<file path="src/rtl/sccb_seq_pkg.sv">
// sccb_seq_pkg: command-entry encoding and sequencer state shared by the init sequencer and its ROM
package sccb_seq_pkg;
  typedef enum logic [1:0] {
    OP_WRITE        = 2'b00,
    OP_WRITE_VERIFY = 2'b01,
    OP_DELAY        = 2'b10,
    OP_END          = 2'b11
  } op_e;
  typedef enum logic [3:0] {
    S_IDLE, S_FETCH, S_DECODE, S_WR_REQ, S_WR_RESP,
    S_RD_REQ, S_RD_RESP, S_DELAY, S_DONE, S_ERROR
  } state_e;
  localparam int OP_HI   = 31;
  localparam int OP_LO   = 30;
  localparam int SUB_HI  = 23;
  localparam int SUB_LO  = 8;
  localparam int DATA_HI = 7;
  localparam int DATA_LO = 0;
  localparam int TICK_HI = 15;
  localparam int TICK_LO = 0;
endpackage

</file>
<file path="src/rtl/sccb_init_sequencer.sv">
// sccb_init_sequencer: walks a command ROM and issues one SCCB transaction per entry,
// reporting done or error (verify exhaustion / response timeout) with the failing index.
module sccb_init_sequencer
  import sccb_seq_pkg::*;
#(
  parameter int          ROM_AW       = 8,
  parameter logic [7:0]  DEVICE_ADDR  = 8'h78,
  parameter int          DELAY_UNIT   = 50000,
  parameter int          MAX_RETRY    = 3,
  parameter int          RESP_TIMEOUT = 1000000
) (
  input  logic              clk,
  input  logic              rest,
  input  logic              start,
  output logic              busy,
  output logic              done,
  output logic              error,
  output logic [ROM_AW-1:0] err_index,
  output logic [ROM_AW-1:0] rom_addr,
  input  logic [31:0]       rom_data,
  output logic [7:0]        device_addr,
  output logic [15:0]       sub_addr,
  output logic              read,
  output logic              write,
  output logic [7:0]        write_data,
  input  logic              request_ready,
  input  logic [7:0]        read_data,
  input  logic              resp_valid,
  output logic              resp_ready
);
  state_e            state_q;
  op_e               op_q, dec_op;
  logic [15:0]       sub_q, ticks;
  logic [7:0]        wdata_q, retry_q;
  logic [ROM_AW-1:0] rom_addr_q, err_idx_q;
  logic [31:0]       cnt_q;
  logic              busy_q, done_q, error_q, write_q, read_q, resp_ready_q;
  logic              match, last, adv, fail, unused_rom;
  assign unused_rom = ^rom_data[29:24];
  always_comb begin
    dec_op = op_e'(rom_data[OP_HI:OP_LO]);
    ticks  = rom_data[TICK_HI:TICK_LO];
    match  = read_data == wdata_q;
    last   = &rom_addr_q;
    adv    = (state_q == S_WR_RESP && resp_valid && op_q == OP_WRITE) ||
             (state_q == S_RD_RESP && resp_valid && match) ||
             (state_q == S_DELAY && cnt_q == 32'd1) ||
             (state_q == S_DECODE && dec_op == OP_DELAY && ticks == 16'd0);
    fail   = ((state_q == S_WR_RESP || state_q == S_RD_RESP) && !resp_valid &&
              cnt_q == 32'(RESP_TIMEOUT - 1)) ||
             (state_q == S_RD_RESP && resp_valid && !match && retry_q >= 8'(MAX_RETRY));
  end
  always_ff @(posedge clk or posedge rest) begin
    if (rest) begin
      state_q      <= S_IDLE;
      op_q         <= OP_WRITE;
      sub_q        <= '0;
      wdata_q      <= '0;
      retry_q      <= '0;
      rom_addr_q   <= '0;
      err_idx_q    <= '0;
      cnt_q        <= '0;
      busy_q       <= 1'b0;
      done_q       <= 1'b0;
      error_q      <= 1'b0;
      write_q      <= 1'b0;
      read_q       <= 1'b0;
      resp_ready_q <= 1'b0;
    end else if (fail) begin
      state_q      <= S_ERROR;
      err_idx_q    <= rom_addr_q;
      busy_q       <= 1'b0;
      error_q      <= 1'b1;
      resp_ready_q <= 1'b0;
    end else if (adv) begin
      // the last table slot acts as an implicit END rather than wrapping to entry 0
      state_q      <= last ? S_DONE : S_FETCH;
      rom_addr_q   <= last ? rom_addr_q : rom_addr_q + ROM_AW'(1);
      busy_q       <= !last;
      done_q       <= last;
      retry_q      <= '0;
      resp_ready_q <= 1'b0;
    end else begin
      case (state_q)
        S_IDLE, S_DONE, S_ERROR: if (start) begin
          done_q     <= 1'b0;
          error_q    <= 1'b0;
          busy_q     <= 1'b1;
          rom_addr_q <= '0;
          retry_q    <= '0;
          state_q    <= S_FETCH;
        end
        S_FETCH: state_q <= S_DECODE;
        S_DECODE: begin
          op_q    <= dec_op;
          sub_q   <= rom_data[SUB_HI:SUB_LO];
          wdata_q <= rom_data[DATA_HI:DATA_LO];
          cnt_q   <= 32'(ticks) * 32'(DELAY_UNIT);
          write_q <= dec_op == OP_WRITE || dec_op == OP_WRITE_VERIFY;
          busy_q  <= dec_op != OP_END;
          done_q  <= dec_op == OP_END;
          state_q <= dec_op == OP_END ? S_DONE : dec_op == OP_DELAY ? S_DELAY : S_WR_REQ;
        end
        S_WR_REQ: if (request_ready) begin
          write_q      <= 1'b0;
          resp_ready_q <= 1'b1;
          cnt_q        <= '0;
          state_q      <= S_WR_RESP;
        end
        S_WR_RESP: if (resp_valid) begin
          resp_ready_q <= 1'b0;
          read_q       <= 1'b1;
          state_q      <= S_RD_REQ;
        end else cnt_q <= cnt_q + 32'd1;
        S_RD_REQ: if (request_ready) begin
          read_q       <= 1'b0;
          resp_ready_q <= 1'b1;
          cnt_q        <= '0;
          state_q      <= S_RD_RESP;
        end
        S_RD_RESP: if (resp_valid) begin
          resp_ready_q <= 1'b0;
          retry_q      <= retry_q + 8'd1;
          write_q      <= 1'b1;
          state_q      <= S_WR_REQ;
        end else cnt_q <= cnt_q + 32'd1;
        S_DELAY: cnt_q <= cnt_q - 32'd1;
        default: state_q <= S_IDLE;
      endcase
    end
  end
  assign busy        = busy_q;
  assign done        = done_q;
  assign error       = error_q;
  assign err_index   = err_idx_q;
  assign rom_addr    = rom_addr_q;
  assign device_addr = DEVICE_ADDR;
  assign sub_addr    = sub_q;
  assign write_data  = wdata_q;
  assign write       = write_q;
  assign read        = read_q;
  assign resp_ready  = resp_ready_q;
endmodule

</file>
<file path="config.mk">
export PLATFORM = asap7
export DESIGN_NAME = sccb_init_sequencer
export DESIGN_NICKNAME = d
export VERILOG_FILES = /design/src/rtl/sccb_seq_pkg.sv /design/src/rtl/sccb_init_sequencer.sv
export SDC_FILE = /design/constraint.sdc
export NUM_CORES = 1
export LEC_CHECK = 0
export BUFFER_PORTS_ARGS = -buffer_cell BUFx2_ASAP7_75t_R
export CAP_MARGIN = 40
export CORE_ASPECT_RATIO = 0.8
export CORE_UTILIZATION = 50
export CORNER = BC
export DETAILED_ROUTE_END_ITERATION = 8
export HOLD_SLACK_MARGIN = 6.0
export PLACE_DENSITY_LB_ADDON = 0.1
export RECOVER_POWER = 100
export SYNTH_ARGS = -nofsm -noshare
export SYNTH_HDL_FRONTEND = slang
export SYNTH_SLANG_ARGS = --single-unit
export TNS_END_PERCENT = 30
</file>
<file path="constraint.sdc">
# times in ps, capacitances in fF
create_clock -name clk -period 679 [get_ports clk]
set_input_delay 203.7 -clock clk [delete_from_list [all_inputs] [get_ports clk]]
set_output_delay 203.7 -clock clk [all_outputs]
set_load 1 [all_outputs]
</file>
Yosys cells after proc, flatten, opt, wreduce, memory -nomap -nowiden
Index checks and enable logic that the tools add are counted.
Word-level totals
  bits in registers: 92
  input bits: 45
  output and inout bits: 54
Cells by class
  $add $sub $neg: 4
  $mul: 1
  $lt $le $gt $ge: 1
  equality and inequality tests: 34
  muxes and demuxes: 40
  bitwise logic cells: 2
  reduce and logical (&&, ||, !) cells: 50
Operator list (number)
  case mux 32 bit (4 select lines): 1
  two-way mux 32 bit: 2
  two-way mux 8 bit: 6
  two-way mux 4 bit: 9
  adder 32 x 1 -> 32 bit, second input constant: 1
  == test 32 x 1 -> 1 bit, second input constant: 1
  == test 32 x 20 -> 1 bit, second input constant: 1
  case mux 4 bit (8 select lines): 1
  subtractor 32 x 1 -> 32 bit, second input constant: 1
  multiplier 16 x 12 -> 28 bit, second input constant: 1
  != test 4 bit, second input constant: 5
  adder 8 x 1 -> 8 bit, second input constant: 2
  == test 4 x 3 -> 1 bit, second input constant: 4
  logical NOT 16 bit: 1
  case mux 8 bit (2 select lines): 1
  AND reduction 5 bit: 3
  two-way mux 1 bit: 14
  != test 2 bit, second input constant: 7
  AND reduction 3 bit: 4
  nonzero test 4 bit: 3
  logical AND 1 bit: 11
  nonzero test 2 bit: 5
  != test 3 bit, second input constant: 3
  nonzero test 3 bit: 3
  other kinds (23): 42

Logic depth before layout (Yosys ltp)
Gate-level depths: netlist of run 1.
  depth in word-level cells: 8
  depth in mapped cells: 20
  gate-level depth less buffers: 18

Least setup slack after synthesis of run 1
Ideal clock, no wire load.
  kind: in2reg
  start: input port rom_data[12]
  end: register cnt_q[28]
  library setup time: 5.3 ps
  arrival: 641.3 ps
  data required time: 673.7 ps
  path slack: 32.4 ps
  stages: 16
  cells stage by stage: BUFx2 -> BUFx2 -> XNOR2x2 -> FAx1 -> FAx1 -> INVx1 -> FAx1 -> XOR2x2 -> AND4x1 -> NAND3x1 -> AO211x2 -> AO31x2 -> OA211x2 -> XNOR2x2 -> AO222x2 -> OA21x2
On the way
  longest elaborated chain between the ends: 5
  elaborated cells on any way between the ends: 7
  those cells by class: 1 x mul; 1 x mux; 1 x bitwise; 4 x reduce/logical
RTL lines
  from (decl): RTL line sccb_init_sequencer.sv:20  | input logic [31:0] rom_data,
  parallel branches: the longest is 5 deep, another holds multiplier 16 x 12 -> 28 bit
  to (signal assigned): RTL line sccb_init_sequencer.sv:98  | cnt_q <= 32'(ticks) * 32'(DELAY_UNIT);
  to (signal assigned): RTL line sccb_init_sequencer.sv:114  | end else cnt_q <= cnt_q + 32'd1;
  to (signal assigned): RTL line sccb_init_sequencer.sv:126  | end else cnt_q <= cnt_q + 32'd1;
  to (decl): RTL line sccb_init_sequencer.sv:36  | logic [31:0] cnt_q;
Parallel ways; which one is timed is not known.
A chain may end at the register's enable or synchronous reset.

Worst setup path after layout of run 1
  start: input port rom_data[1]
  end: register cnt_q[27]
The elaborated chain is that of the path after synthesis.

==> results of run 1 <==
-- Yosys cell counts (all sizes together), types with 2 or more instances --
cell	count
NOR2	49
OA31	2
DFFASRHQN	92
AND5	12
AND2	66
OA222	3
AND4	27
NAND3	4
BUF	90
XOR2	38
OR5	8
OR3	41
OAI21	21
AO31	3
OR4	19
AOI21	31
OR2	25
AO21	78
OA211	17
AO222	3
AO32	27
AOI221	4
AO221	12
NAND2	99
MAJ	17
OA22	6
AO211	2
NOR3	3
FA	36
INV	134
XNOR2	86
AND3	50
AO22	10
AOI211	3
OAI22	5
OA21	78
-- where the power goes --
part / total [mW] / switching [mW] / internal, mW / leakage [nW]
Clock: 0.132 / 0.0854 / 0.0469 / 1.38
Combinational: 1.29 / 0.614 / 0.674 / 85.3
Sequential: 0.412 / 0.112 / 0.300 / 10.4
-- metrics by stage --
| stage | instance area (um2) | cells | util [%] | setup WS (ps) |
|---|---|---|---|---|
| after floorplan | 153 | 1302 | - | 32.4 |
| after global placement | 159 | 1442 | 54.6 | 9.47 |
| after detailed placement | 159 | 1443 | 54.8 | 3.09 |
| after CTS | 161 | 1459 | 55.5 | 58.9 |
| after global routing | 161 | 1459 | 55.4 | 47.8 |
| final | 161 | 1459 | 55.4 | 58.3 |
-- flip-flops by register name, indices dropped and copies added (netlist names) --
register    flops
retry_q         8
write_data      8
op_q            2
done            1
rom_addr        8
sub_addr       16
cnt_q          32
resp_ready      1
busy            1
write           1
err_index       8
read            1
state_q         4
error           1
-- final timing paths --
| path | end | slack (ps) |
|---|---|---|
| max | cnt_q[27] | 58 |
| min | error | 39 |
| max reg2reg | cnt_q[1] | 122 |
| min reg2reg | error | 39 |
| max in group asynchronous | cnt_q[1] | 295 |
| min in group asynchronous | sub_addr[11] | 207 |
-- placed cells by master, fill, tap and decap left out, types with 4 or more instances in the layout --
| cell | Yosys | final |
|---|---|---|
| AOI221x1_ASAP7_75t_R | 4 | 4 |
| AOI21x1_ASAP7_75t_R | 31 | 31 |
| OA22x2_ASAP7_75t_R | 6 | 6 |
| OA21x2_ASAP7_75t_R | 78 | 78 |
| OR3x1_ASAP7_75t_R | 40 | 40 |
| OR5x1_ASAP7_75t_R | 8 | 8 |
| TIELOx1_ASAP7_75t_R | 1 | 4 |
| OR4x1_ASAP7_75t_R | 19 | 19 |
| BUFx3_ASAP7_75t_R | 3 | 24 |
| AND5x1_ASAP7_75t_R | 12 | 12 |
| FAx1_ASAP7_75t_R | 36 | 36 |
| DFFASRHQNx1_ASAP7_75t_R | 92 | 92 |
| MAJx2_ASAP7_75t_R | 17 | 17 |
| AO32x1_ASAP7_75t_R | 27 | 27 |
| NAND3x1_ASAP7_75t_R | 4 | 4 |
| BUFx2_ASAP7_75t_R | 85 | 94 |
| OR2x2_ASAP7_75t_R | 25 | 25 |
| OA211x2_ASAP7_75t_R | 17 | 17 |
| XOR2x2_ASAP7_75t_R | 38 | 38 |
| NOR2x1_ASAP7_75t_R | 49 | 49 |
| INVx1_ASAP7_75t_R | 134 | 134 |
| XNOR2x2_ASAP7_75t_R | 86 | 86 |
| AO22x1_ASAP7_75t_R | 10 | 10 |
| OAI21x1_ASAP7_75t_R | 21 | 21 |
| AND3x1_ASAP7_75t_R | 50 | 50 |
| AND4x1_ASAP7_75t_R | 27 | 27 |
| TIEHIx1_ASAP7_75t_R | 1 | 96 |
| NAND2x1_ASAP7_75t_R | 99 | 99 |
| AO221x1_ASAP7_75t_R | 12 | 12 |
| AND2x2_ASAP7_75t_R | 66 | 66 |
| AO21x1_ASAP7_75t_R | 78 | 78 |
| OAI22x1_ASAP7_75t_R | 5 | 5 |
| BUFx4_ASAP7_75t_R | 0 | 9 |
-- critical path, cell delays in order --
cell	delay [ps]
BUFx2_ASAP7_75t_R	17
INVx1_ASAP7_75t_R	11
AND2x2_ASAP7_75t_R	16
XNOR2x2_ASAP7_75t_R	30
AOI21x1_ASAP7_75t_R	11
XNOR2x2_ASAP7_75t_R	29
FAx1_ASAP7_75t_R	31
INVx1_ASAP7_75t_R	16
FAx1_ASAP7_75t_R	103
XOR2x2_ASAP7_75t_R	47
NAND2x1_ASAP7_75t_R	9
OR5x1_ASAP7_75t_R	39
AO31x2_ASAP7_75t_R	19
OA21x2_ASAP7_75t_R	17
XNOR2x2_ASAP7_75t_R	21
AO221x1_ASAP7_75t_R	21
OA21x2_ASAP7_75t_R	16
-- final cells by class --
type / count / share of cell area [%]
multi-input cells: 886 / 62.9
flip-flops and latches: 92 / 21.7
repair buffers: 119 / 5.65
inverters: 134 / 3.64
tie cells: 100 / 2.72
well taps: 112 / 2.03
clock buffers: 10 / 0.679
clock inverters: 6 / 0.679
-- kinds of logic after synthesis --
| family | count (synthesis) | share of synthesized area, % |
|---|---|---|
| AO/OA/AOI/OAI | 306 | 23.4 |
| XOR/XNOR | 124 | 13.4 |
| adder cells (fa/ha/maj) | 53 | 6.44 |
| buffers and inverters | 224 | 8.45 |
| flip-flops | 92 | 23.4 |
| other | 2 | 0.0588 |
| AND/OR/NAND/NOR | 403 | 24.9 |
-- per-layer routing --
| layer | part of all wire (%) | vias to the layer above | track usage (%) |
|---|---|---|---|
| M1 | - | 4219 | - |
| M2 | 42 | 6432 | 28.7 |
| M3 | 45 | 748 | 20.2 |
| M4 | 12 | 40 | 2.21 |
| M5 | 1.3 | 0 | 1.32 |
| M6 | 0 | 0 | 0 |
| M7 | 0 | - | 0 |
==> metrics.log, run 1 <==
INFO  metric drc_errors = 0
INFO  metric cts_made_buffers = 9
INFO  metric cp-startpoint = rom_data[1]
INFO  metric grtUsageTotal = 10.7%
INFO  metric postSynth.asyncResetShare = 100%
INFO  metric path_class = primary input to flop
INFO  metric grt_setup_unrepaired = false
INFO  metric post_synth_inst_count = 1204
INFO  metric peakVddDrop = 3200 uV
INFO  metric cts_root_buf = BUFx4_ASAP7_75t_R
INFO  metric yosysWarningCount = 1
INFO  metric cell_depth_of_the_worst_hold_path = 1
INFO  metric totalPowerFinal = 1.83 mW
INFO  metric timing.final.crit_share = 91.4%
INFO  metric area_share_of_the_largest_cell_type_after_synthesis = 23.4%
INFO  metric final_hold_violation_count = 0
INFO  metric clock_sink_count = 92
INFO  metric h_tree_depth = 3
INFO  metric relSlewSlack = 26.7%
INFO  metric final.hold.worst_slack = 38.8 ps
INFO  metric regToRegStartpoint = state_q[2]
INFO  metric avgViaCountPerCell = 7.84
INFO  metric clk_pin_slew_worst_paths = 23 ps
INFO  metric synth_top_area_cell = DFFASRHQNx1_ASAP7_75t_R
INFO  metric area_growth = 8.14%
INFO  metric rr_worst_depth = 12
INFO  metric routed_wl = 3.28 mm
INFO  metric max_slew.worst_pin.slew = 235 ps
INFO  metric die_h = 17.4 um
INFO  metric netlist_area = 149 um2
INFO  metric grt-ovfl-total = 0
INFO  metric total_leakage_power = 97.0 nW
INFO  metric die-width = 21.3 um
INFO  metric core.rowCount = 56
INFO  metric leading_register_cell_type_out_of_synthesis = DFFASRHQNx1_ASAP7_75t_R
INFO  metric final.setup_skew = 5.34 ps
INFO  metric post_synth.cell_area_avg = 0.124 um2
INFO  metric grt_max_degree = 46
INFO  metric setup-violations-final = 0
INFO  metric first_pass_grt_wire_length = 5.19 mm
INFO  metric drv_cap = 0
INFO  metric routed-wl-m3 = 1.48 mm
INFO  metric post-cts-setup-buffer-count = 0
INFO  metric worst-endpoint-arrival = 659 ps
INFO  metric clock_tree.buffer_depth = 2
INFO  metric cts.hold.buffers_added = 0
INFO  metric antenna_cells = 0
INFO  metric fmaxAchievable = 1.61 GHz
INFO  metric via_count_of_the_first_global_routing_pass = 9999
INFO  metric synthTopCellsByArea = DFFASRHQNx1_ASAP7_75t_R (23%), XNOR2x2_ASAP7_75t_R (9.3%), NAND2x1_ASAP7_75t_R (5.8%)
INFO  metric run_status = complete, no violations
INFO  metric power.density = 11400 mW/mm2
INFO  metric fillers = 1651
INFO  metric initial_utilization = 51.2%
INFO  metric hp-class = flop to flop
INFO  metric design.portCount = 99
INFO  metric final.min_clock_period = 621 ps
INFO  metric sequential_share_of_the_synthesized_area = 23.4%
INFO  metric fin_tns_setup = 0 ps
INFO  metric hold_path_startpoint = error
INFO  metric final_net_count = 1423
INFO  metric drt_first_iter_violations = 245
INFO  metric drive_above_1_share = 35.8%
INFO  metric io_buffers = 84
INFO  metric cts_tree = done
INFO  metric setup.worst_path.end_class = flop
INFO  metric drt_pre_antenna_iters = 5
INFO  metric multi_input_area = 101 um2
INFO  metric cp_data_required_time = 717 ps
INFO  metric wl_per_cell = 2.25 um
INFO  metric gp_congestion = 0.577
INFO  metric seqCellArea = 34.9 um2
INFO  metric post_cts.resized_instances = 0
INFO  metric dp_hpwl = 2.54 mm
INFO  metric startpoint_type = primary input
INFO  metric m2_wirelength = 1.37 mm
INFO  metric worstPathMaxFanout = 6
INFO  metric floorplan.core_area = 291 um2
INFO  metric m4_length = 387 um
INFO  metric library_cells_used_by_synthesis = 43
INFO  metric die_area = 371 um2
INFO  metric drtAntennaViolNets = 0
INFO  metric clk_latency = 53 ps
INFO  metric route.vias.total = 11400
INFO  metric postSynthRegisterBits = 92
INFO  metric timing.final.max_slew_violations = 0
No activity file was read; power rests on OpenSTA's default activity.
==> run 2: changes to the inputs <==
SLEW_MARGIN = 15   (was default)
clock period = 741 ps   (was 679 ps; I/O delays follow)
==> run 2 against run 1 <==
  * Sequential power is 8.3% lower
  * Via count is 1.0% lower
  * Clock skew is 0.84 ps lower
  * Highest routed layer unchanged
==> metrics.log, run 2 (synthesis gave the netlist of run 1 again) <==
INFO  metric first_pass_grt_wire_length = 5.18 mm
INFO  metric cts.hold.buffers_added = 0
INFO  metric clk_pin_slew_worst_paths = 24 ps
INFO  metric relSlewSlack = 13.6%
INFO  metric drt_pre_antenna_iters = 5
INFO  metric die_h = 17.4 um
INFO  metric startpoint_type = primary input
INFO  metric grt_setup_unrepaired = false
INFO  metric cts_made_buffers = 9
INFO  metric cts_tree = done
INFO  metric place.detailed.instances = 1425
INFO  metric routed_wl = 3.27 mm
INFO  metric wl_per_cell = 2.27 um
INFO  metric drt_first_iter_violations = 297
INFO  metric hp-class = flop to flop
INFO  metric largest_register_ffs = 32
INFO  metric via_count_of_the_first_global_routing_pass = 9837
INFO  metric io_buffers = 84
INFO  metric path_class = primary input to flop
INFO  metric top_register = cnt_q
INFO  metric mostFrequentLayoutCells = INVx1_ASAP7_75t_R (134), NAND2x1_ASAP7_75t_R (99), TIEHIx1_ASAP7_75t_R (96)
INFO  metric max_slew.worst_pin.slew = 276 ps
INFO  metric core_utilization_of_the_finished_layout = 54.7%
INFO  metric cts_root_buf = BUFx4_ASAP7_75t_R
INFO  metric filler_free_cell_count_of_the_finished_design = 1440
INFO  metric mostFrequentLayoutCell = INVx1_ASAP7_75t_R
INFO  metric drv_cap = 0
INFO  metric grtUsageTotal = 10.7%
INFO  metric clock_sink_count = 92
INFO  metric final.min_clock_period = 657 ps
INFO  metric power.density = 10500 mW/mm2
INFO  metric final.hold.worst_slack = 38.8 ps
INFO  metric fmaxAchievable = 1.52 GHz
INFO  metric initial_utilization = 51.2%
INFO  metric peakVddDrop = 3730 uV
INFO  metric setup.worst_path.end_class = flop
INFO  metric drc_errors = 0
INFO  metric drive_above_1_share = 34.9%
INFO  metric route.vias.total = 11300
INFO  metric fin_tns_setup = 0 ps
INFO  metric floorplan.core_area = 291 um2
INFO  metric clock_tree.buffer_depth = 2
INFO  metric gp_congestion = 0.575
INFO  metric design.portCount = 99
INFO  metric grt-ovfl-total = 0
INFO  metric timing.final.crit_share = 88.7%
INFO  metric avgViaCountPerCell = 7.86
INFO  metric final_hold_violation_count = 0
INFO  metric drtAntennaViolNets = 0
INFO  metric post_cts.resized_instances = 0
INFO  metric antenna_cells = 0
INFO  metric area_growth = 6.91%
INFO  metric cp_data_required_time = 779 ps
INFO  metric clk_latency = 52 ps
INFO  metric core.rowCount = 56
INFO  metric die_area = 371 um2
INFO  metric post-cts-setup-buffer-count = 0
INFO  metric h_tree_depth = 3
INFO  metric final_net_count = 1405
INFO  metric final.setup_skew = 4.50 ps
INFO  metric setup-violations-final = 0
INFO  metric totalPowerFinal = 1.66 mW
INFO  metric timing.final.max_slew_violations = 0
INFO  metric worstPathMaxFanout = 12
INFO  metric die-width = 21.3 um
INFO  metric run_status = complete, no violations
INFO  metric worst-endpoint-arrival = 695 ps
INFO  metric dp_hpwl = 2.45 mm
INFO  metric grt_max_degree = 52
INFO  metric total_leakage_power = 95.6 nW
==> run 2: cell count changes in the layout (fill, tap and decap cells not counted) <==
| cell | previous run | this run |
|---|---|---|
| BUFx2_ASAP7_75t_R | 94 | 90 |
| BUFx3_ASAP7_75t_R | 24 | 11 |
| BUFx6f_ASAP7_75t_R | 1 | 0 |
| BUFx8_ASAP7_75t_R | 1 | 0 |
| CKINVDCx5p33_ASAP7_75t_R | 0 | 1 |
| CKINVDCx6p67_ASAP7_75t_R | 2 | 1 |
| INVx3_ASAP7_75t_R | 0 | 2 |
| INVx5_ASAP7_75t_R | 3 | 1 |
==> run 2: worst max-delay path: stages <==
cell and delay (ps):
BUFx2_ASAP7_75t_R 27, INVx1_ASAP7_75t_R 15, AND2x2_ASAP7_75t_R 18, XNOR2x2_ASAP7_75t_R 30
AOI21x1_ASAP7_75t_R 12, XNOR2x2_ASAP7_75t_R 29, FAx1_ASAP7_75t_R 30, INVx1_ASAP7_75t_R 16
FAx1_ASAP7_75t_R 107, XOR2x2_ASAP7_75t_R 48, NAND2x1_ASAP7_75t_R 8, OR5x1_ASAP7_75t_R 37
AO31x2_ASAP7_75t_R 19, OA21x2_ASAP7_75t_R 17, XNOR2x2_ASAP7_75t_R 20, AO221x1_ASAP7_75t_R 20
OA21x2_ASAP7_75t_R 16
==> run 2: per-layer routing <==
| layer | part of all wire, % | track usage [%] | wire length, um |
|---|---|---|---|
| M2 | 43 | 29.0 | 1420 |
| M3 | 46 | 20.0 | 1490 |
| M4 | 9.5 | 2.15 | 312 |
| M5 | 1.4 | 1.43 | 47 |
| M6 | 0 | 0 | 0 |
| M7 | 0 | 0 | 0 |
==> run 2: per-stage QoR <==
step | setup slack [ps] | instance area (um2)
finish | 83.8 | 159
global placement | 30.7 | 157
CTS | 84.7 | 159
global route | 68.7 | 159
detailed placement | 29.0 | 157
floorplan | 75.8 | 153
==> run 2: cell type report <==
class                           instances  area [um2]
Timing Repair Buffer                  101        7.52
Clock buffer                            9       0.919
Tap cell                              112        3.27
Clock inverter                          6        1.01
Fill cell                            1646         132
Sequential cell                        92        34.9
Tie cell                              100        4.37
Inverter                              134        5.86
Multi-Input combinational cell        886         101
==> run 2: final timing paths <==
kind	start	to	slack (ps)	cells after the start
min reg2reg	error	error	39	1
max	rom_data[1]	cnt_q[27]	84	17
max reg2reg	state_q[2]	cnt_q[15]	196	11
max in group asynchronous	rest	op_q[0]	339	3
min	error	error	39	1
min in group asynchronous	rest	err_index[6]	241	2
==> run 2: power breakdown <==
group	switching, mW	internal (mW)	total, mW
Clock	0.0723	0.0356	0.108
Sequential	0.103	0.275	0.378
Combinational	0.563	0.615	1.18
Total	0.738	0.926	1.66
==> run 3: changes to the inputs <==
CELL_PAD_IN_SITES_DETAIL_PLACEMENT = 1   (was default)
CELL_PAD_IN_SITES_GLOBAL_PLACEMENT = 2   (was default)
CORE_UTILIZATION = 35   (was 50)
CTS_CLUSTER_DIAMETER = 50   (was default)
==> run 3 against run 2 <==
  * Register-to-register slack better by 44 ps
  * Power grew 3.3%
  * Design area grew 1.7%
  * Maximum frequency shrank 0.44%
  * Final cell count is 2.6% higher
  * Sequential share of layout area down 0.37 points
  * Setup slack worse by 2.9 ps
  * Non-clock buffer count rose by 13
  * Sequential cell count stayed put
  * Worst hold slack better by 0.85 ps
  * Critical path type unchanged
  * Via count about the same
==> metrics.log, run 3 (synthesis gave the netlist of run 1 again) <==
INFO  metric final_net_count = 1418
INFO  metric top_register = cnt_q
INFO  metric final_hold_violation_count = 0
INFO  metric dp_hpwl = 2.96 mm
INFO  metric design.portCount = 99
INFO  metric worst_r2r_endpoint = cnt_q[1]
INFO  metric initial_utilization = 35.2%
INFO  metric gp_congestion = 0.571
INFO  metric power.density = 10600 mW/mm2
INFO  metric wl_per_cell = 2.59 um
INFO  metric antenna_cells = 0
INFO  metric die-width = 25.1 um
INFO  metric worstPathMaxFanout = 6
INFO  metric regToRegStartpoint = state_q[2]
INFO  metric avgViaCountPerCell = 7.66
INFO  metric peakVddDrop = 2550 uV
INFO  metric cts.hold.buffers_added = 0
INFO  metric io_buffers = 84
INFO  metric relSlewSlack = 49.0%
INFO  metric cell_depth_of_the_worst_hold_path = 1
INFO  metric timing.critical_path.max_delay_family = adder cells
INFO  metric worst-endpoint-arrival = 692 ps
INFO  metric crit_path_buf_inv_count = 3
INFO  metric route.vias.total = 11300
INFO  metric drtAntennaViolNets = 0
INFO  metric hp-class = flop to flop
INFO  metric mostFrequentLayoutCells = INVx1_ASAP7_75t_R (134), NAND2x1_ASAP7_75t_R (99), TIEHIx1_ASAP7_75t_R (96)
INFO  metric die_area = 512 um2
INFO  metric cts_root_buf = BUFx8_ASAP7_75t_R
INFO  metric clock_tree.buffer_depth = 2
INFO  metric cp_slowest_stage_delay = 107 ps
INFO  metric drc_errors = 0
INFO  metric cp_data_required_time = 772 ps
INFO  metric core.rowCount = 68
INFO  metric core_utilization_of_the_finished_layout = 38.3%
INFO  metric fmaxAchievable = 1.51 GHz
INFO  metric switching_power = 0.755 mW
INFO  metric post-cts-setup-buffer-count = 0
INFO  metric fin_tns_setup = 0 ps
INFO  metric clock_sink_count = 92
INFO  metric via_count_of_the_first_global_routing_pass = 10200
INFO  metric routed_wl = 3.83 mm
INFO  metric floorplan.core_area = 422 um2
INFO  metric fin_ws = 80.9 ps
INFO  metric rr_worst_depth = 11
INFO  metric clk_latency = 47 ps
INFO  metric hold_path_startpoint = error
INFO  metric dominant_cell_type_by_count_on_the_critical_path = FAx1_ASAP7_75t_R
INFO  metric sequentialPowerShare = 22.2%
INFO  metric setup-violations-final = 0
INFO  metric max_slew.worst_pin.slew = 163 ps
INFO  metric grt-ovfl-total = 0
INFO  metric final.setup_skew = 5.59 ps
INFO  metric internal_cell_power = 0.964 mW
INFO  metric clk_pin_slew_worst_paths = 14 ps
INFO  metric area_growth = 8.76%
INFO  metric hold_end = error
INFO  metric startpoint_type = primary input
INFO  metric final.min_clock_period = 660 ps
INFO  metric drive_above_1_share = 35.5%
INFO  metric final.hold.worst_slack = 39.6 ps
INFO  metric p_clk_share = 8.5%
INFO  metric post_cts.resized_instances = 0
INFO  metric totalPowerFinal = 1.72 mW
INFO  metric mostFrequentLayoutCell = INVx1_ASAP7_75t_R
INFO  metric timing.critical_path.slowest_stage_cell = FAx1_ASAP7_75t_R
INFO  metric largest_register_ffs = 32
INFO  metric run_status = complete, no violations
INFO  metric die_h = 20.4 um
INFO  metric r2r_slack = 240 ps
INFO  metric h_tree_depth = 3
INFO  metric grt_setup_unrepaired = false
INFO  metric first_pass_grt_wire_length = 5.81 mm
INFO  metric fraction_of_power_spent_switching_nets = 43.9%
INFO  metric total_leakage_power = 97.3 nW
INFO  metric timing.final.crit_share = 89.1%
INFO  metric grtUsageTotal = 9.12%
INFO  metric drt_first_iter_violations = 264
INFO  metric drv_cap = 0
INFO  metric grt_max_degree = 47
INFO  metric path_class = primary input to flop
INFO  metric cts_made_buffers = 9
INFO  metric cp_cell_sequence = BUFx2 -> INVx1 -> OR3x1 -> FAx1 -> FAx1 -> INVx1 -> FAx1 -> XOR2x2 -> NAND2x1 -> OR5x1 -> AO31x2 -> OA21x2 -> XNOR2x2 -> AO221x1 -> OA21x2
INFO  metric drt_pre_antenna_iters = 4
INFO  metric setup.worst_path.end_class = flop
INFO  metric cts_tree = done
INFO  metric place_worst_setup_slack = 29.3 ps
INFO  metric timing.final.max_slew_violations = 0
INFO  metric comb_power_share = 69.3%
==> run 3: worst max-delay path by stage <==
| stage | start | endpoint | cells after the start |
|---|---|---|---|
| after floorplan | rom_data[12] | cnt_q[28] | 16 |
| after global placement | rom_data[7] | cnt_q[27] | 15 |
| after detailed placement | rom_data[6] | cnt_q[27] | 15 |
| after CTS | rom_data[7] | cnt_q[27] | 15 |
| after global routing | rom_data[7] | cnt_q[27] | 15 |
| final | rom_data[6] | cnt_q[27] | 15 |
==> run 3: power groups by stage <==
stage	clock network [mW]	registers, mW	logic [mW]
2_1_floorplan	0	0.338	1.10
3_3_place_gp	0	0.385	1.19
3_5_place_dp	0	0.386	1.20
4_1_cts	0.151	0.382	1.20
5_1_grt	0.155	0.388	1.25
6_report	0.146	0.382	1.19
==> run 3: layout make-up <==
type	instances	area, um2
fillers	2649	260
multi-input cells	886	101
flip-flops and latches	92	34.9
repair buffers	114	8.73
inverters	134	5.86
tie cells	100	4.37
well taps	136	3.97
clock buffers	11	1.82
clock inverters	5	0.948
==> run 3: through the flow <==
step	std cells	instance area (um2)
after floorplan	1302	153
after global routing	1478	162
after detailed placement	1461	160
after global placement	1459	159
after CTS	1477	162
final	1478	162
==> run 3: per-layer routing <==
| metal | up-vias | wire length [um] | GRT usage [%] |
|---|---|---|---|
| M6 | 0 | 0 | 0 |
| M7 | - | 0 | 0 |
| M1 | 4209 | - | - |
| M5 | 0 | 64 | 1.45 |
| M3 | 441 | 1760 | 17.2 |
| M2 | 6611 | 1780 | 23.9 |
| M4 | 63 | 228 | 1.86 |
==> run 3: worst reg2reg max path, stage by stage (launching register included) <==
cell	delay, ps
DFFASRHQNx1_ASAP7_75t_R	76
INVx1_ASAP7_75t_R	46
AND3x1_ASAP7_75t_R	29
BUFx3_ASAP7_75t_R	44
AND4x1_ASAP7_75t_R	40
OR4x1_ASAP7_75t_R	28
NOR2x1_ASAP7_75t_R	49
NAND2x1_ASAP7_75t_R	86
BUFx2_ASAP7_75t_R	48
OAI22x1_ASAP7_75t_R	12
AO22x1_ASAP7_75t_R	22
AO21x1_ASAP7_75t_R	16
